This run uses the IHP SG13G2 PDK with a modified .lib file. The gates' delay, capacitance and power values were changed, so the results differ from those of the original IHP SG13G2. The other PDK files (.lef, .gds, wire RC) are unchanged.

## src/rtl/pll_seq_pkg.sv

```systemverilog
// Shared types and widths for the PLL lock sequencer.
//   pll_seq_state_t : sequencer FSM states
//   SEQ_CNT_W       : width of the stable and off counters
//   RETRY_W         : width of the retry counter / RETRY_CNT
package pll_seq_pkg;

    typedef enum logic [2:0] {
        IDLE,
        ENABLE,
        STABLE,
        LOCKED,
        OFF,
        FAILED
    } pll_seq_state_t;

    localparam int unsigned SEQ_CNT_W = 8;
    localparam int unsigned RETRY_W   = 4;

    // States in which the PLL is powered.
    function automatic logic pll_powered(input pll_seq_state_t st);
        return (st == ENABLE) || (st == STABLE) || (st == LOCKED);
    endfunction

endpackage

```

## src/rtl/pll_lock_sequencer_if.sv

```systemverilog
// Control/status bundle between the PLL lock sequencer and its surroundings.
//   START      : bring-up request (level)
//   PLL_LOCK   : LOCK from the PLL, asynchronous
//   PLL_EN     : PLL enable
//   READY      : lock achieved and stable
//   DOMAIN_RST : reset for the CLK_OUT domain (~READY)
//   FAIL       : retries exhausted, sticky until START low
//   RETRY_CNT  : retries used in the current bring-up
//   LOCK_LOST  : one-cycle pulse on lock loss in LOCKED
// master = sequencer side, slave = environment side.
interface pll_lock_sequencer_if
    import pll_seq_pkg::*;
();

    logic               START;
    logic               PLL_LOCK;
    logic               PLL_EN;
    logic               READY;
    logic               DOMAIN_RST;
    logic               FAIL;
    logic [RETRY_W-1:0] RETRY_CNT;
    logic               LOCK_LOST;

    modport master (
        input  START,
        input  PLL_LOCK,
        output PLL_EN,
        output READY,
        output DOMAIN_RST,
        output FAIL,
        output RETRY_CNT,
        output LOCK_LOST
    );

    modport slave (
        output START,
        output PLL_LOCK,
        input  PLL_EN,
        input  READY,
        input  DOMAIN_RST,
        input  FAIL,
        input  RETRY_CNT,
        input  LOCK_LOST
    );

endinterface

```

## src/rtl/sync_ff.sv

```systemverilog
// Generic multi-flop synchronizer for asynchronous single-bit status inputs.
//   CLK_IN   : destination clock
//   RESET    : synchronous active-high reset, clears the chain
//   async_in : asynchronous input
//   sync_out : input after STAGES flops (STAGES must be 2 or more)
module sync_ff #(
    parameter int unsigned STAGES = 2
) (
    input  logic CLK_IN,
    input  logic RESET,
    input  logic async_in,
    output logic sync_out
);

    logic [STAGES-1:0] chain_q;

    always_ff @(posedge CLK_IN) begin
        if (RESET) begin
            chain_q <= '0;
        end else begin
            chain_q <= {chain_q[STAGES-2:0], async_in};
        end
    end

    assign sync_out = chain_q[STAGES-1];

endmodule

```

## src/rtl/pll_lock_sequencer.sv

```systemverilog
// PLL bring-up sequencer: enables the PLL, waits for a stable lock, power-cycles
// and retries on lock timeout, and holds the CLK_OUT-domain reset until locked.
//   CLK_IN : PLL reference clock
//   RESET  : synchronous active-high reset
//   bus    : control/status bundle (see pll_lock_sequencer_if)
module pll_lock_sequencer
    import pll_seq_pkg::*;
#(
    parameter int unsigned SYNC_STAGES   = 2,
    parameter int unsigned LOCK_TIMEOUT  = 1024,
    parameter int unsigned STABLE_CYCLES = 16,
    parameter int unsigned OFF_CYCLES    = 8,
    parameter int unsigned MAX_RETRIES   = 3
) (
    input  logic                 CLK_IN,
    input  logic                 RESET,
    pll_lock_sequencer_if.master bus
);

    localparam int unsigned TMR_W = $clog2(LOCK_TIMEOUT + 1);

    localparam logic [TMR_W-1:0]     TMR_LAST    = TMR_W'(LOCK_TIMEOUT - 1);
    localparam logic [TMR_W-1:0]     TMR_MAX     = TMR_W'(LOCK_TIMEOUT);
    localparam logic [SEQ_CNT_W-1:0] STABLE_LAST = SEQ_CNT_W'(STABLE_CYCLES - 1);
    localparam logic [SEQ_CNT_W-1:0] OFF_LAST    = SEQ_CNT_W'(OFF_CYCLES - 1);
    localparam logic [RETRY_W-1:0]   RETRY_LIMIT = RETRY_W'(MAX_RETRIES);

    pll_seq_state_t       state_q, state_nxt;
    logic [TMR_W-1:0]     timer_q, timer_nxt;
    logic [SEQ_CNT_W-1:0] stable_q, stable_nxt;
    logic [SEQ_CNT_W-1:0] off_q, off_nxt;
    logic [RETRY_W-1:0]   retry_q, retry_nxt;
    logic                 lock_lost_nxt;
    logic                 lock_s;

    logic pll_en_q;
    logic ready_q;
    logic domain_rst_q;
    logic fail_q;
    logic lock_lost_q;

    // LOCK crosses in from the PLL analog block.
    sync_ff #(
        .STAGES (SYNC_STAGES)
    ) u_lock_sync (
        .CLK_IN   (CLK_IN),
        .RESET    (RESET),
        .async_in (bus.PLL_LOCK),
        .sync_out (lock_s)
    );

    // Next-state and counter update.
    always_comb begin
        state_nxt     = state_q;
        timer_nxt     = timer_q;
        stable_nxt    = stable_q;
        off_nxt       = off_q;
        retry_nxt     = retry_q;
        lock_lost_nxt = 1'b0;

        unique case (state_q)
            IDLE: begin
                if (bus.START) begin
                    state_nxt = ENABLE;
                    timer_nxt = '0;
                    retry_nxt = '0;
                end
            end
            ENABLE: begin
                // Timer only advances in ENABLE; a lock glitch in STABLE holds it.
                if (timer_q != TMR_MAX) begin
                    timer_nxt = timer_q + TMR_W'(1);
                end
                if (lock_s) begin
                    state_nxt  = STABLE;
                    stable_nxt = '0;
                end else if (timer_q == TMR_LAST) begin
                    if (retry_q < RETRY_LIMIT) begin
                        state_nxt = OFF;
                        retry_nxt = retry_q + RETRY_W'(1);
                        off_nxt   = '0;
                    end else begin
                        state_nxt = FAILED;
                    end
                end
            end
            STABLE: begin
                if (!lock_s) begin
                    state_nxt  = ENABLE;
                    stable_nxt = '0;
                end else if (stable_q == STABLE_LAST) begin
                    state_nxt = LOCKED;
                end else if (stable_q != '1) begin
                    stable_nxt = stable_q + SEQ_CNT_W'(1);
                end
            end
            LOCKED: begin
                if (!lock_s) begin
                    state_nxt     = ENABLE;
                    timer_nxt     = '0;
                    lock_lost_nxt = 1'b1;
                end
            end
            OFF: begin
                if (off_q == OFF_LAST) begin
                    state_nxt = ENABLE;
                    timer_nxt = '0;
                end else if (off_q != '1) begin
                    off_nxt = off_q + SEQ_CNT_W'(1);
                end
            end
            FAILED: begin
                state_nxt = FAILED;
            end
            default: begin
                state_nxt = IDLE;
            end
        endcase

        // Dropping START overrides every other transition.
        if (!bus.START) begin
            state_nxt     = IDLE;
            timer_nxt     = '0;
            stable_nxt    = '0;
            off_nxt       = '0;
            retry_nxt     = '0;
            lock_lost_nxt = 1'b0;
        end
    end

    // State, counters and registered outputs.
    always_ff @(posedge CLK_IN) begin
        if (RESET) begin
            state_q      <= IDLE;
            timer_q      <= '0;
            stable_q     <= '0;
            off_q        <= '0;
            retry_q      <= '0;
            pll_en_q     <= 1'b0;
            ready_q      <= 1'b0;
            domain_rst_q <= 1'b1;
            fail_q       <= 1'b0;
            lock_lost_q  <= 1'b0;
        end else begin
            state_q      <= state_nxt;
            timer_q      <= timer_nxt;
            stable_q     <= stable_nxt;
            off_q        <= off_nxt;
            retry_q      <= retry_nxt;
            pll_en_q     <= pll_powered(state_nxt);
            ready_q      <= (state_nxt == LOCKED);
            domain_rst_q <= (state_nxt != LOCKED);
            fail_q       <= (state_nxt == FAILED);
            lock_lost_q  <= lock_lost_nxt;
        end
    end

    assign bus.PLL_EN     = pll_en_q;
    assign bus.READY      = ready_q;
    assign bus.DOMAIN_RST = domain_rst_q;
    assign bus.FAIL       = fail_q;
    assign bus.RETRY_CNT  = retry_q;
    assign bus.LOCK_LOST  = lock_lost_q;

endmodule

```

## src/flat_wrapper.sv

```systemverilog
// flat-port wrapper written by rule: the top's interface ports become plain ports
module pll_lock_sequencer_flat import pll_seq_pkg::*;
#(
    parameter int unsigned SYNC_STAGES   = 2,
    parameter int unsigned LOCK_TIMEOUT  = 1024,
    parameter int unsigned STABLE_CYCLES = 16,
    parameter int unsigned OFF_CYCLES    = 8,
    parameter int unsigned MAX_RETRIES   = 3
)
  (CLK_IN, RESET, bus_START, bus_PLL_LOCK, bus_PLL_EN, bus_READY, bus_DOMAIN_RST, bus_FAIL, bus_RETRY_CNT, bus_LOCK_LOST);
  pll_lock_sequencer_if bus_i ();
  input  logic CLK_IN;
  input  logic RESET;
  input wire logic [$bits(bus_i.START)-1:0] bus_START;
  input wire logic [$bits(bus_i.PLL_LOCK)-1:0] bus_PLL_LOCK;
  output wire logic [$bits(bus_i.PLL_EN)-1:0] bus_PLL_EN;
  output wire logic [$bits(bus_i.READY)-1:0] bus_READY;
  output wire logic [$bits(bus_i.DOMAIN_RST)-1:0] bus_DOMAIN_RST;
  output wire logic [$bits(bus_i.FAIL)-1:0] bus_FAIL;
  output wire logic [$bits(bus_i.RETRY_CNT)-1:0] bus_RETRY_CNT;
  output wire logic [$bits(bus_i.LOCK_LOST)-1:0] bus_LOCK_LOST;
  assign bus_i.START = bus_START;
  assign bus_i.PLL_LOCK = bus_PLL_LOCK;
  assign bus_PLL_EN = bus_i.PLL_EN;
  assign bus_READY = bus_i.READY;
  assign bus_DOMAIN_RST = bus_i.DOMAIN_RST;
  assign bus_FAIL = bus_i.FAIL;
  assign bus_RETRY_CNT = bus_i.RETRY_CNT;
  assign bus_LOCK_LOST = bus_i.LOCK_LOST;
  pll_lock_sequencer #(.SYNC_STAGES(SYNC_STAGES), .LOCK_TIMEOUT(LOCK_TIMEOUT), .STABLE_CYCLES(STABLE_CYCLES), .OFF_CYCLES(OFF_CYCLES), .MAX_RETRIES(MAX_RETRIES)) u_core (.CLK_IN(CLK_IN), .RESET(RESET), .bus(bus_i));
endmodule
```

## config.mk

```make
export PLATFORM = ihp-sg13g2
export DESIGN_NAME = pll_lock_sequencer_flat
export DESIGN_NICKNAME = d
export VERILOG_FILES = /design/src/rtl/pll_seq_pkg.sv /design/src/rtl/pll_lock_sequencer_if.sv /design/src/rtl/sync_ff.sv /design/src/rtl/pll_lock_sequencer.sv /design/src/flat_wrapper.sv
export SDC_FILE = /design/constraint.sdc
export NUM_CORES = 1
export LEC_CHECK = 0
export BUFFER_PORTS_ARGS = -buffer_cell sg13g2_buf_4
export CAP_MARGIN = 20
export CORE_UTILIZATION = 40
export DETAILED_ROUTE_END_ITERATION = 10
export GPL_TIMING_DRIVEN = 0
export LIB_FILES = /design/modified/sg13g2_stdcell_typ_1p20V_25C.lib
export SETUP_SLACK_MARGIN = 0.05
export SLEW_MARGIN = 20
export SYNTH_ARGS = -nofsm -noshare
export SYNTH_HDL_FRONTEND = slang
export SYNTH_SLANG_ARGS = --single-unit
```

## constraint.sdc

```tcl
create_clock -name CLK_IN -period 1.1 [get_ports CLK_IN]
set_input_delay 0.11 -clock CLK_IN [delete_from_list [all_inputs] [get_ports CLK_IN]]
set_output_delay 0.11 -clock CLK_IN [all_outputs]
set_load 0.02 [all_outputs]
```

## ihp-sg13g2_excerpts/config.mk

```make
# Some lines of ihp-sg13g2/config.mk
# A value set with ?= is a default, which the design's own settings replace.
export DONT_USE_CELLS += \
sg13g2_lgcp_1 \
sg13g2_sighold \
sg13g2_slgcp_1 \
sg13g2_dfrbp_2
export MIN_ROUTING_LAYER    ?= Metal2
export MAX_ROUTING_LAYER    ?= Metal5
```

## ihp-sg13g2_excerpts/tech.lef

```lef
# Some lines of ihp-sg13g2/lef/sg13g2_tech.lef
LAYER Metal2
  TYPE ROUTING ;
  DIRECTION VERTICAL ;
  PITCH 0.48 ;
  WIDTH 0.20 ;
END Metal2
LAYER Metal3
  TYPE ROUTING ;
  DIRECTION HORIZONTAL ;
  PITCH 0.42 ;
  WIDTH 0.20 ;
END Metal3
LAYER Metal4
  TYPE ROUTING ;
  DIRECTION VERTICAL ;
  PITCH 0.48 ;
  WIDTH 0.20 ;
END Metal4
LAYER Metal5
  TYPE ROUTING ;
  DIRECTION HORIZONTAL ;
  PITCH 0.42 ;
  WIDTH 0.20 ;
END Metal5
# Some lines of ihp-sg13g2/lef/sg13g2_stdcell.lef
SITE CoreSite
  CLASS CORE ;
  SIZE 0.48 BY 3.78 ;
END CoreSite
```

## ihp-sg13g2_excerpts/setRC.tcl

```tcl
# Some lines of ihp-sg13g2/setRC.tcl
# kohm/um and pF/um, for estimates until the routed wires are extracted.
set_layer_rc -layer Metal2 -resistance 2.53519E-03 -capacitance 1.69121E-04
set_layer_rc -layer Metal3 -resistance 1.54329E-03 -capacitance 1.82832E-04
set_layer_rc -layer Metal4 -resistance 6.31424E-04 -capacitance 1.66454E-04
set_layer_rc -layer Metal5 -resistance 6.84051E-04 -capacitance 8.57431E-05
set_wire_rc -signal -resistance 2.07259E-03 -capacitance 1.73072E-04
set_wire_rc -clock -resistance 2.48603E-03 -capacitance 1.44812E-04
```

## ihp-sg13g2_excerpts/modified/cells.lib

```liberty
/* modified .lib (not the original values) */
/* Excerpt of the modified library that the flow read. Cells: for some kinds of gate, the type with
   the most total area after synthesis of run 1. It also covers part of the worst setup path after
   layout of run 1. Delay tables are given for some arcs of that path, cut to the rows and columns
   near its slews and loads. Further tables are examples, with their first few index points only.
   Other cells, attributes and tables are omitted. */
/* /design/modified/sg13g2_stdcell_typ_1p20V_25C.lib (modified) */
library (sg13g2_stdcell_typ_1p20V_25C) {
  delay_model : table_lookup;
  capacitive_load_unit (1,pf);
  leakage_power_unit : "1pW";
  time_unit : "1ns";
  voltage_unit : "1V";
  nom_voltage : 1.2;
  power_lut_template (POWER_7x7ds1) {
    variable_1 : input_transition_time;
    variable_2 : total_output_net_capacitance;
  }
  lu_table_template (TIMING_DELAY_7x7ds1) {
    variable_1 : input_net_transition;
    variable_2 : total_output_net_capacitance;
  }
  power_lut_template (passive_POWER_7x1ds1) {
    variable_1 : input_transition_time;
  }
  cell (sg13g2_a21oi_1) {
    area : 9.072;
    cell_leakage_power : 87.0025;
    pin (Y) {
      direction : "output";
      function : "!((A1*A2)+B1)";
      timing () {
        related_pin : "A2";
        timing_sense : negative_unate;
        timing_type : combinational;
        cell_rise (TIMING_DELAY_7x7ds1) {
          index_1 ("0.0186, 0.0966, 0.174");
          index_2 ("0.001, 0.0234, 0.039");
          values ( \
            "0.0549455, 0.186451, 0.276798", \
            "0.0831245, 0.219637, 0.310125", \
            "0.100136, 0.247476, 0.338835" \
          );
        }
      }
      internal_power () {
        related_pin : "B1";
        rise_power (POWER_7x7ds1) {
          index_1 ("0.0186, 0.0966, 0.174");
          index_2 ("0.001, 0.0234");
          values ( \
            "0.00257959, 0.00309428", \
            "0.00251122, 0.00280801", \
            "0.00268836, 0.00271996" \
          );
        }
      }
    }
    pin (A1) {
      direction : "input";
      capacitance : 0.00283308;
      rise_capacitance : 0.00280676;
      fall_capacitance : 0.0028594;
    }
    pin (A2) {
      direction : "input";
      capacitance : 0.00286652;
      rise_capacitance : 0.00291007;
      fall_capacitance : 0.00282297;
    }
    pin (B1) {
      direction : "input";
      capacitance : 0.00270559;
      rise_capacitance : 0.00277187;
      fall_capacitance : 0.00263932;
    }
  }
  cell (sg13g2_and3_1) {
    area : 12.7008;
    cell_leakage_power : 109.996;
    pin (X) {
      direction : "output";
      function : "(A*B*C)";
      timing () {
        related_pin : "A";
        timing_sense : positive_unate;
        timing_type : combinational;
        cell_fall (TIMING_DELAY_7x7ds1) {
          index_1 ("0.0186, 0.0966, 0.174");
          index_2 ("0.001, 0.0234, 0.039");
          values ( \
            "0.0416285, 0.0809784, 0.105128", \
            "0.0655819, 0.105947, 0.130168", \
            "0.0809384, 0.122452, 0.146762" \
          );
        }
      }
    }
    pin (A) {
      direction : "input";
      capacitance : 0.00256108;
      rise_capacitance : 0.00255389;
      fall_capacitance : 0.00256826;
    }
    pin (B) {
      direction : "input";
      capacitance : 0.00253955;
      rise_capacitance : 0.0025821;
      fall_capacitance : 0.00249701;
    }
    pin (C) {
      direction : "input";
      capacitance : 0.0025477;
      rise_capacitance : 0.00260238;
      fall_capacitance : 0.00249303;
    }
  }
  cell (sg13g2_buf_1) {
    area : 7.2576;
    pin (X) {
      direction : "output";
      function : "A";
      timing () {
        related_pin : "A";
        timing_sense : positive_unate;
        timing_type : combinational;
        cell_fall (TIMING_DELAY_7x7ds1) {
          index_1 ("0.0186, 0.0966, 0.174");
          index_2 ("0.001, 0.0234, 0.039");
          values ( \
            "0.0389967, 0.0798393, 0.105653", \
            "0.0632562, 0.105181, 0.131043", \
            "0.0780115, 0.120963, 0.146906" \
          );
        }
      }
    }
    pin (A) {
      direction : "input";
      capacitance : 0.00160701;
      rise_capacitance : 0.00162784;
      fall_capacitance : 0.00158618;
    }
  }
  cell (sg13g2_buf_2) {
    area : 9.072;
    pin (X) {
      direction : "output";
      function : "A";
      timing () {
        related_pin : "A";
        timing_sense : positive_unate;
        timing_type : combinational;
        cell_fall (TIMING_DELAY_7x7ds1) {
          index_1 ("0.0186, 0.0966");
          index_2 ("0.001, 0.0468");
          values ( \
            "0.0451753, 0.0907003", \
            "0.0720232, 0.11851" \
          );
        }
      }
    }
    pin (A) {
      direction : "input";
      capacitance : 0.00185967;
      rise_capacitance : 0.00189073;
      fall_capacitance : 0.00182862;
    }
  }
  cell (sg13g2_buf_8) {
    area : 23.5872;
    cell_leakage_power : 374.053;
    pin (X) {
      direction : "output";
      function : "A";
    }
    pin (A) {
      direction : "input";
      capacitance : 0.0060817;
      rise_capacitance : 0.00618328;
      fall_capacitance : 0.00598013;
    }
  }
  cell (sg13g2_dfrbpq_1) {
    area : 48.9888;
    cell_leakage_power : 199.101;
    pin (Q) {
      direction : "output";
      function : "IQ";
      timing () {
        related_pin : "CLK";
        timing_sense : non_unate;
        timing_type : rising_edge;
        cell_rise (TIMING_DELAY_7x7ds1) {
          index_1 ("0.0186, 0.0966");
          index_2 ("0.001, 0.0234, 0.039");
          values ( \
            "0.110982, 0.157305, 0.188059", \
            "0.137657, 0.184388, 0.215225" \
          );
        }
      }
    }
    pin (CLK) {
      direction : "input";
      capacitance : 0.00252041;
      rise_capacitance : 0.00270211;
      fall_capacitance : 0.00230842;
      internal_power () {
        rise_power (passive_POWER_7x1ds1) {
          index_1 ("0.0186, 0.0966");
          values ( \
            "0.0107154, 0.0103407" \
          );
        }
      }
    }
    pin (D) {
      direction : "input";
      capacitance : 0.00129185;
      rise_capacitance : 0.00128267;
      fall_capacitance : 0.00130105;
    }
    pin (RESET_B) {
      direction : "input";
      capacitance : 0.00462886;
      rise_capacitance : 0.0046379;
      fall_capacitance : 0.00462133;
    }
    ff (IQ,IQN) {
      clear : "RESET_B'";
      clocked_on : "CLK";
      next_state : "D";
    }
  }
  cell (sg13g2_inv_1) {
    area : 5.4432;
    cell_leakage_power : 45.9923;
    pin (Y) {
      direction : "output";
      function : "!(A)";
      timing () {
        related_pin : "A";
        timing_sense : negative_unate;
        timing_type : combinational;
        cell_rise (TIMING_DELAY_7x7ds1) {
          index_1 ("0.0186, 0.0966, 0.174");
          index_2 ("0.001, 0.0234");
          values ( \
            "0.0176856, 0.0730113", \
            "0.0342567, 0.109546", \
            "0.042535, 0.138486" \
          );
        }
      }
    }
    pin (A) {
      direction : "input";
      capacitance : 0.00200722;
      rise_capacitance : 0.00204344;
      fall_capacitance : 0.001971;
    }
  }
  cell (sg13g2_mux2_1) {
    area : 18.144;
    cell_leakage_power : 172.437;
    pin (X) {
      direction : "output";
      function : "(!S*A0)+(S*A1)";
      timing () {
        related_pin : "A0";
        timing_sense : positive_unate;
        timing_type : combinational;
        cell_rise (TIMING_DELAY_7x7ds1) {
          index_1 ("0.0186, 0.0966, 0.174");
          index_2 ("0.001, 0.0234, 0.039");
          values ( \
            "0.0832059, 0.157582, 0.204333", \
            "0.120608, 0.195335, 0.242187", \
            "0.14606, 0.221728, 0.26873" \
          );
        }
      }
    }
    pin (A0) {
      direction : "input";
      capacitance : 0.00208541;
      rise_capacitance : 0.00211726;
      fall_capacitance : 0.00205356;
    }
    pin (A1) {
      direction : "input";
      capacitance : 0.00216346;
      rise_capacitance : 0.00219518;
      fall_capacitance : 0.00213174;
    }
    pin (S) {
      direction : "input";
      capacitance : 0.00378773;
      rise_capacitance : 0.00382244;
      fall_capacitance : 0.00375302;
    }
  }
  cell (sg13g2_nand2_1) {
    area : 7.2576;
    cell_leakage_power : 39.8103;
    pin (Y) {
      direction : "output";
      function : "!(A*B)";
      timing () {
        related_pin : "A";
        timing_sense : negative_unate;
        timing_type : combinational;
        cell_rise (TIMING_DELAY_7x7ds1) {
          index_1 ("0.0186, 0.0966");
          index_2 ("0.001, 0.0234, 0.039");
          values ( \
            "0.0184016, 0.0703568, 0.105378", \
            "0.0354015, 0.104906, 0.141176" \
          );
        }
      }
    }
    pin (A) {
      direction : "input";
      capacitance : 0.00268391;
      rise_capacitance : 0.00272271;
      fall_capacitance : 0.00264512;
    }
    pin (B) {
      direction : "input";
      capacitance : 0.00276965;
      rise_capacitance : 0.00287931;
      fall_capacitance : 0.00265999;
    }
  }
  cell (sg13g2_nor2_1) {
    area : 7.2576;
    cell_leakage_power : 63.0219;
    pin (Y) {
      direction : "output";
      function : "!(A+B)";
    }
    pin (A) {
      direction : "input";
      capacitance : 0.00234132;
      rise_capacitance : 0.00231938;
      fall_capacitance : 0.00236327;
    }
    pin (B) {
      direction : "input";
      capacitance : 0.00224768;
      rise_capacitance : 0.00230443;
      fall_capacitance : 0.00219091;
    }
  }
  cell (sg13g2_nor2b_2) {
    area : 12.7008;
    pin (Y) {
      direction : "output";
      function : "!(A+!B_N)";
      timing () {
        related_pin : "B_N";
        timing_sense : positive_unate;
        timing_type : combinational;
        cell_rise (TIMING_DELAY_7x7ds1) {
          index_1 ("0.0186, 0.0966");
          index_2 ("0.001, 0.0468");
          values ( \
            "0.0636314, 0.173325", \
            "0.094433, 0.204223" \
          );
        }
      }
    }
    pin (A) {
      direction : "input";
      capacitance : 0.00436717;
      rise_capacitance : 0.00448754;
      fall_capacitance : 0.0042468;
    }
    pin (B_N) {
      direction : "input";
      capacitance : 0.00206396;
      rise_capacitance : 0.00209827;
      fall_capacitance : 0.00202966;
    }
  }
  cell (sg13g2_o21ai_1) {
    area : 9.072;
    cell_leakage_power : 88.648;
    pin (Y) {
      direction : "output";
      function : "!((A1+A2)*B1)";
      timing () {
        related_pin : "A1";
        timing_sense : negative_unate;
        timing_type : combinational;
        cell_rise (TIMING_DELAY_7x7ds1) {
          index_1 ("0.0186, 0.0966");
          index_2 ("0.001, 0.0234");
          values ( \
            "0.0534732, 0.178902", \
            "0.0762786, 0.204826" \
          );
        }
      }
      internal_power () {
        related_pin : "B1";
        rise_power (POWER_7x7ds1) {
          index_1 ("0.0186, 0.0966");
          index_2 ("0.001, 0.0234");
          values ( \
            "0.00169162, 0.0022046", \
            "0.00153842, 0.00196884" \
          );
        }
      }
    }
    pin (A1) {
      direction : "input";
      capacitance : 0.00293325;
      rise_capacitance : 0.00301384;
      fall_capacitance : 0.00285266;
    }
    pin (A2) {
      direction : "input";
      capacitance : 0.00290632;
      rise_capacitance : 0.00306896;
      fall_capacitance : 0.00274368;
    }
    pin (B1) {
      direction : "input";
      capacitance : 0.00279238;
      rise_capacitance : 0.00287067;
      fall_capacitance : 0.00271409;
    }
  }
  cell (sg13g2_or3_1) {
    area : 12.7008;
    cell_leakage_power : 60.9615;
    pin (X) {
      direction : "output";
      function : "(A+B+C)";
      timing () {
        related_pin : "C";
        timing_sense : positive_unate;
        timing_type : combinational;
        cell_fall (TIMING_DELAY_7x7ds1) {
          index_1 ("0.0186, 0.0966");
          index_2 ("0.001, 0.0234, 0.039");
          values ( \
            "0.0777216, 0.129278, 0.15578", \
            "0.0975004, 0.149506, 0.175799" \
          );
        }
      }
    }
    pin (A) {
      direction : "input";
      capacitance : 0.00264611;
      rise_capacitance : 0.00265691;
      fall_capacitance : 0.00263533;
    }
    pin (B) {
      direction : "input";
      capacitance : 0.00257818;
      rise_capacitance : 0.00261567;
      fall_capacitance : 0.0025407;
    }
    pin (C) {
      direction : "input";
      capacitance : 0.00245114;
      rise_capacitance : 0.00254938;
      fall_capacitance : 0.00235292;
    }
  }
  cell (sg13g2_tiehi) {
    area : 7.2576;
    cell_leakage_power : 40.0656;
    pin (L_HI) {
      direction : "output";
      function : "1";
    }
  }
  cell (sg13g2_xnor2_1) {
    area : 14.5152;
    cell_leakage_power : 112.965;
    pin (Y) {
      direction : "output";
      function : "!(A^B)";
      timing () {
        related_pin : "A";
        timing_sense : non_unate;
        timing_type : combinational;
        cell_rise (TIMING_DELAY_7x7ds1) {
          index_1 ("0.0186, 0.0966");
          index_2 ("0.001, 0.0234");
          values ( \
            "0.0320937, 0.109985", \
            "0.0483433, 0.128964" \
          );
        }
      }
    }
    pin (A) {
      direction : "input";
      capacitance : 0.00545314;
      rise_capacitance : 0.00548533;
      fall_capacitance : 0.00542094;
    }
    pin (B) {
      direction : "input";
      capacitance : 0.00493566;
      rise_capacitance : 0.00495632;
      fall_capacitance : 0.004915;
    }
  }
}
```

# results with the modified .lib
; Cells and area after synthesis of run 1, for the excerpt's cell types
[synth_cell_usage]
columns = lib_cell, count, area_um2
row1 = dfrbpq_1, 41, 2008.5
row2 = a21oi_1, 29, 263.1
row3 = o21ai_1, 23, 208.7
row4 = nor2_1, 28, 203.2
row5 = nand2_1, 26, 188.7
row6 = and3_1, 8, 101.6
row7 = inv_1, 18, 98.0
row8 = or3_1, 6, 76.2
row9 = buf_8, 3, 70.8
row10 = mux2_1, 3, 54.4
row11 = buf_2, 5, 45.4
row12 = buf_1, 6, 43.5
row13 = xnor2_1, 1, 14.5
row14 = nor2b_2, 1, 12.7
row15 = tiehi, 1, 7.3
row16 = types not in the excerpt (19), 101, 1066.7
row17 = total, 300, 4463.3

; Worst setup path after layout of run 1, arc by arc
; With extracted wires. A load is pins plus wire; the timer also models wire resistance, so a delay can differ from the table's value at that load.
[layout_path_start]
path_kind = register -> register
launch_clk_at_ns = 0.1568
[layout_arcs]
columns = lib_cell, pins, edge_in_out, input_wire_delay_ns, input_slew_ns, fanout, load_pF, arc_delay_ns, t_out_ns
row1 = dfrbpq_1, CLK->Q, rise->rise, 0.0000, 0.0352, 1, 0.0028, 0.1204, 0.2773
row2 = buf_2, A->X, rise->rise, 0.0000, 0.0168, 2, 0.0128, 0.0542, 0.3314
row3 = buf_2, A->X, rise->rise, 0.0002, 0.0270, 8, 0.0378, 0.0861, 0.4177
row4 = nor2b_2, B_N->Y, rise->rise, 0.0002, 0.0635, 5, 0.0203, 0.1275, 0.5453
row5 = a22oi_1, A1->Y, rise->fall, 0.0002, 0.0827, 2, 0.0070, 0.0982, 0.6437
row6 = and3_1, A->X, fall->fall, 0.0000, 0.0732, 2, 0.0078, 0.0706, 0.7143
row7 = buf_2, A->X, fall->fall, 0.0000, 0.0247, 3, 0.0106, 0.0568, 0.7712
row8 = buf_1, A->X, fall->fall, 0.0000, 0.0213, 8, 0.0309, 0.0929, 0.8642
row9 = or3_1, C->X, fall->fall, 0.0003, 0.0750, 1, 0.0036, 0.0980, 0.9625
row10 = a21oi_1, A2->Y, fall->rise, 0.0000, 0.0247, 1, 0.0036, 0.0727, 1.0352
[layout_capture]
arrival_time_ns = 1.0352
t_required_ns = 1.1621
path_slack_ns = 0.1268

# results with the modified .lib
==> summary.md, run 1 <==
| Metric | Value |
|---|---|
| Antenna diode count | 0 |
| Top cells by count, synth | dfrbpq_1 (41), a21oi_1 (29), nor2_1 (28) |
| Worst-skew pair later-pin latency | between 0.15 and 0.2 ns |
| Number of tapcells | 0 |
| Max-fanout violation count | 0 |
| Routed WL | around 8000 microns |
| Initial drt markers | ~130 |
| Critical Path Start Type | register |
| Die Footprint | 19,800 sq um |
| Max Slew Vio Count | 0 |
| Cts hold-fix bufs | 0 |
| DP Area | 5010 sq um |
| Setup CP Type | register to register |
| Critical path's top delay family | simple AND/OR/NAND/NOR gates |
| Primary FF master, synth | dfrbpq_1 |
| Mean post-synth cell area | between 10 and 15 sq um |
| # nets final | roughly 390 |
| Synthesis Warnings | 1 |
| Vias per std cell | a little under 6 |
| Status | completed |
| Distinct cell type count after synthesis | 34 |
| Mapped Area | around 4500 sq um |
| Crit-path cells | buf_2 -> buf_2 -> nor2b_2 -> a22oi_1 -> and3_1 -> buf_2 -> buf_1 -> or3_1 -> a21oi_1 |
| Via count | roughly 2,300 |
| Top cells by area, synth | dfrbpq_1 (45%), a21oi_1 (5.9%), o21ai_1 (4.7%) |
| Crit. End Element | register |
| Setup_tns | 0 ns |
| Crit path required time | between 1 and 1.5 ns |
| Starting Density | 41.6% |
| Total CTS buffers | 9 |
| CP max stage cell | nor2b_2 |
| Cell taking the most area after synthesis | dfrbpq_1 |
| Largest net degree at the start of global routing | 9 |
| CTS sink count | 41 |
| Per-cell routed wire length | 20.3 microns |
| Max FO, Critical Path | 8 |
| Initial antenna violation count | 0 |
| Drt first pass iters | 4 |
| Max-cap viol count | 0 |
| F_max | around 1000 MHz |
| Leakage | 234 nW |
| Register area share after synthesis | a little under half |
| Hold Crit Class | primary input to register |
| IO buf count | 12 |
| Final worst path period share | 88.5% |
| Root Buffer | buf_4 |
| DP Wirelength | roughly 5900 microns |
| Max-slew headroom | between 90% and 100% |
| Setup-failing EPs final | 0 |
| Die height | between 100 and 150 microns |
| Share of post-route cells with drive strength above 1 | around 14% |
| Overall power | about 0.0034 W |
| Crit-path most repeated cell | buf_2 |
| Final std cells w/o fill | slightly below 400 |
| Layout Skew | between 0.005 and 0.006 ns |
| Final hold violations | 0 |
| CP max stage delay | 0.13 ns |
| Tightest Pin Transition | roughly 0.21 ns |
| Area fraction of the dominant cell type after synthesis | a little under half |
| RePlAce Congestion | 0.483 |
| Post-synthesis sequential element count | 41 |
| RSZ-0062 raised after global routing | no |
| Layout overhead on the synthesized area | 20.7% |
| Vias in the first global route | between 2,000 and 2,500 |
| Max Buffers Root-to-Sink | 2 |
| Clk slew on worst S/H paths | 0.04 ns |
| Grt ovf | 0 |
| Final ANT Viol Nets | 0 |
| Design Area, Final | 5390 sq um |
| CTS H-Tree Depth | 3 |
| Die W | 141 microns |
| CTS tree | done |
| Most frequent cell after synthesis | dfrbpq_1 |
| Tot GR Track Use | under 10% |
| Min Tclk post-route | about 1 ns |
| Pwr Density | roughly 630 nW/um^2 |
| Cell count after synthesis | 300 |
| Core Region | ~11,000 sq um |
| Worst Path Arrival | 1.04 ns |
| DR DRC count | 0 |
| Crit path buffers/inverters | 4 |
| Peak VDD IR | ~6.4 mV |
| Top Ports | 13 |
| Placed insts | ~360 |
| Global-route wire length before repair | roughly 13,000 microns |
| Num rows | 27 |
[worst register-to-register path: cells and delay by family, from the launching register on]
kind	cells	stage delay, ns
AO/OA/AOI/OAI	2	0.17
buffers and inverters	4	0.29
flip-flops	1	0.12
AND/OR/NAND/NOR	3	0.30
[final cells by class]
type	instances	area, sq um
tie	41	298
sequential	41	2010
multi-input combinational	224	2180
fill	656	5340
buffer	16	189
inverter	18	98.0
timing repair buffer	39	386
clock buffer	16	232
[per-layer routing]
layer,share of wire (%),GRT usage (%),wire (microns)
Metal2,50,14.2,4040
Metal3,46,9.77,3680
Metal4,3.7,0,297
Metal5,0.062,0,5
[state kept, by name (all words and copies together) (netlist names)]
signal,flops
u_core.bus.RETRY_CNT,4
u_core.bus.LOCK_LOST,1
u_core.state_q,3
u_core.bus.DOMAIN_RST,1
u_core.bus.PLL_EN,1
u_core.u_lock_sync.chain_q,2
u_core.bus.FAIL,1
u_core.timer_q,11
u_core.off_q,8
u_core.bus.READY,1
u_core.stable_q,8
[report_power, final]
group / switching, W / internal [W]
Combinational: 0.0000856 / 0.0000700
Sequential: 0.00000227 / 0.00196
Clock: 0.000352 / 0.000921
Total: 0.000440 / 0.00296
[path summary, 6_finish.rpt]
kind,start,end,slack (ns),cells past startpoint
setup / recovery,u_core.state_q[1]$_SDFF_PP0_,u_core.stable_q[4]$_SDFFE_PP0P_,0.13,9
hold / removal,RESET,u_core.u_lock_sync.chain_q[0]$_SDFF_PP0_,0.05,2
hold reg to reg,u_core.u_lock_sync.chain_q[0]$_SDFF_PP0_,u_core.u_lock_sync.chain_q[1]$_SDFF_PP0_,0.19,1
setup reg to reg,u_core.state_q[1]$_SDFF_PP0_,u_core.stable_q[4]$_SDFFE_PP0P_,0.13,9
[layout by cell type (no fill, tap or decap), types with 14 or more instances in the layout]
cell type and count:
a21oi_1 29, buf_1 24, buf_2 14, buf_4 30, dfrbpq_1 41, inv_1 18, nand2_1 26, nand3_1 18
nand4_1 16, nor2_1 27, o21ai_1 23, tiehi 41
[timing repair]
item | CTS | global route
pin swaps | 0 | 8
resized for setup | 2 | 6
setup buffers | 0 | 16
setup endpoints to repair | 7 | 24
[logic make-up after synthesis]
kind of cell	Yosys count	synth area share (%)
buffers and inverters	34	6.42
AOI/OAI and AO/OA	61	13.0
xor gates and xnor gates	2	0.650
muxes	3	1.22
DFF	41	45.0
and+or+nand+nor	158	33.5
other	1	0.163
[metrics by stage]
step / setup WS, ns / hold WS, ns / utilization (%)
2_1_floorplan: 0.296 / 0.149 / -
3_3_place_gp: 0.116 / 0.179 / 45.9
3_5_place_dp: 0.0153 / 0.181 / 46.7
4_1_cts: 0.0456 / 0.0394 / 48.9
5_1_grt: 0.0513 / 0.0318 / 50.2
6_report: 0.127 / 0.0496 / 50.2
Note: power is estimated with default switching activity, not from simulation.
==> run 2: changes to the inputs <==
==> constraint.sdc (replaced) <==
create_clock -name CLK_IN -period 1.1 [get_ports CLK_IN]
set_input_delay 0 -clock CLK_IN [delete_from_list [all_inputs] [get_ports CLK_IN]]
set_output_delay 0 -clock CLK_IN [all_outputs]
set_load 0.02 [all_outputs]
# results with the modified .lib
==> summary.md, run 2 (synthesized netlist as in run 1, its figures left out) <==
| Metric | Value |
|---|---|
| Status | completed |
| Max FO, Critical Path | 8 |
| Crit path required time | 1.17 ns |
| # nets final | 396 |
| Routed WL | 7990 microns |
| Crit-path cells | buf_1 -> and3_1 -> nand4_1 -> a22oi_1 -> buf_2 -> buf_2 -> nor2b_1 -> o21ai_1 |
| Area of the multi-input gates | ~2200 sq um |
| Crit. End Element | register |
| Fillers | ~650 |
| Final std cells w/o fill | 397 |
| CP max stage cell | a22oi_1 |
| RePlAce Congestion | 0.483 |
| Clk slew on worst S/H paths | around 0.04 ns |
| Max-fanout violation count | 0 |
| Setup-failing EPs final | 0 |
| CTS H-Tree Depth | 3 |
| Min Tclk post-route | just under 1 ns |
| Critical Path Start Type | register |
| Max-cap viol count | 0 |
| Final worst path period share | between 80 and 90% |
| Peak VDD IR | 6.38 mV |
| Hold Crit Class | primary input to register |
| Critical path's top delay family | simple AND/OR/NAND/NOR gates |
| Antenna diode count | 0 |
| Setup_tns | 0 ns |
| RSZ-0062 raised after global routing | no |
| CP max stage delay | between 0.1 and 0.15 ns |
| Most frequent cells in the layout | dfrbpq_1 (41), tiehi (41), buf_4 (30), a21oi_1 (29), nor2_1 (27) |
| Design Area, Final | roughly 5400 sq um |
| DR DRC count | 0 |
| Tot GR Track Use | between 5 and 6% |
| Pre-CTS WS | 0.0153 ns |
| Vias in the first global route | 2,282 |
| R2R Setup Slk | 0.14 ns |
| Max Slew Vio Count | 0 |
| CTS tree | done |
| Number of tapcells | 0 |
| Num rows | 27 |
| Initial antenna violation count | 0 |
| Global-route wire length before repair | 13,100 microns |
| Worst-skew pair later-pin latency | between 0.15 and 0.2 ns |
| Per-cell routed wire length | 20.1 microns |
| Root Buffer | buf_4 |
| Final WS setup | approximately 0.14 ns |
| Vias per std cell | just under 6 |
| Tightest Pin Transition | ~0.21 ns |
| Core Region | between 10,000 and 15,000 sq um |
| Top flop regs | u_core.timer_q x11, u_core.off_q x8, u_core.stable_q x8 |
| Crit-path most repeated cell | buf_2 |
| Max FFs per register | 11 |
| DP Wirelength | 5890 microns |
| Starting Density | between 40% and 50% |
| Top Ports | 13 |
| Initial drt markers | ~110 |
| Final ANT Viol Nets | 0 |
| Drt first pass iters | 4 |
| CTS sink count | roughly 40 |
| Die height | 141 microns |
| IO buf count | 12 |
| Worst Path Arrival | between 1 and 1.5 ns |
| Largest net degree at the start of global routing | 9 |
| Share of post-route cells with drive strength above 1 | roughly 14% |
| Leakage | between 200 and 250 nW |
| Pwr Density | 628 nW/um^2 |
| Layout Skew | between 0.005 and 0.006 ns |
| Overall power | 0.00340 W |
| Most flops, register | u_core.timer_q |
| Layout overhead on the synthesized area | 21.5% |
| Sequential Area | around 2000 sq um |
| DP Area | 5010 sq um |
| Max Buffers Root-to-Sink | 2 |
| Total CTS buffers | 9 |
| F_max | between 1000 and 1500 MHz |
| Setup CP Type | register to register |
| Grt ovf | 0 |
| Final hold violations | 0 |
| Placed insts | around 360 |
| Die Footprint | a little under 20,000 sq um |
| Die W | about 140 microns |
| Max-slew headroom | 91.5% |
| Crit path buffers/inverters | 3 |
| Via count | about 2,300 |
run 2: changes by cell type in the layout (fill, tap and decap cells not counted), sizes merged:
cell	previous run	this run
dlygate4sd3	0	2
run 2: per-layer routing:
layer	routed length, microns	global-route usage (%)	up-vias
Metal5	5	0	-
Metal1	-	-	1231
Metal3	3670	9.73	55
Metal2	4070	14.3	1011
Metal4	253	0	2
run 2: path summary, 6_finish.rpt:
path	startpoint	end	cells after the start
worst min-delay path	bus_START	u_core.bus.RETRY_CNT[2]$_SDFFE_PP0P_	3
worst min register to register	u_core.u_lock_sync.chain_q[0]$_SDFF_PP0_	u_core.u_lock_sync.chain_q[1]$_SDFF_PP0_	1
worst max register to register	u_core.off_q[0]$_SDFFE_PP0P_	u_core.timer_q[4]$_SDFFE_PP0P_	8
worst max-delay path	u_core.off_q[0]$_SDFFE_PP0P_	u_core.timer_q[4]$_SDFFE_PP0P_	8
run 2: worst min-delay path: stages:
cell	delay (ns)
buf_4	0.04
nand2b_1	0.11
nor3_1	0.06
run 2: repair_timing:
item | CTS | global route
setup buffers | 0 | 16
endpoints found under the setup margin | 7 | 25
gates resized for setup | 2 | 7
hold buffers | 2 | 0
hold endpoints to repair | 2 | 0
pin swaps | 0 | 8
run 2: cell type report:
cell class	count	share of cell area [%]
multi-input combinational	224	40.1
tie	41	5.49
clock buffer	16	4.28
inverter	18	1.81
timing repair buffer	41	7.76
sequential	41	37.0
buffer	16	3.48
run 2: power by group:
part	internal (W)	switching, W
logic	0.0000773	0.0000858
clock network	0.000921	0.000353
registers	0.00196	0.00000227
total	0.00296	0.000442
run 2: metrics by stage:
stage                     hold WS [ns]  utilization [%]
after floorplan                 0.0386                -
after global placement          0.0978             45.9
after detailed placement        0.0981             46.7
after CTS                       0.0703             49.2
after global routing            0.0772             50.5
final                           0.0769             50.5
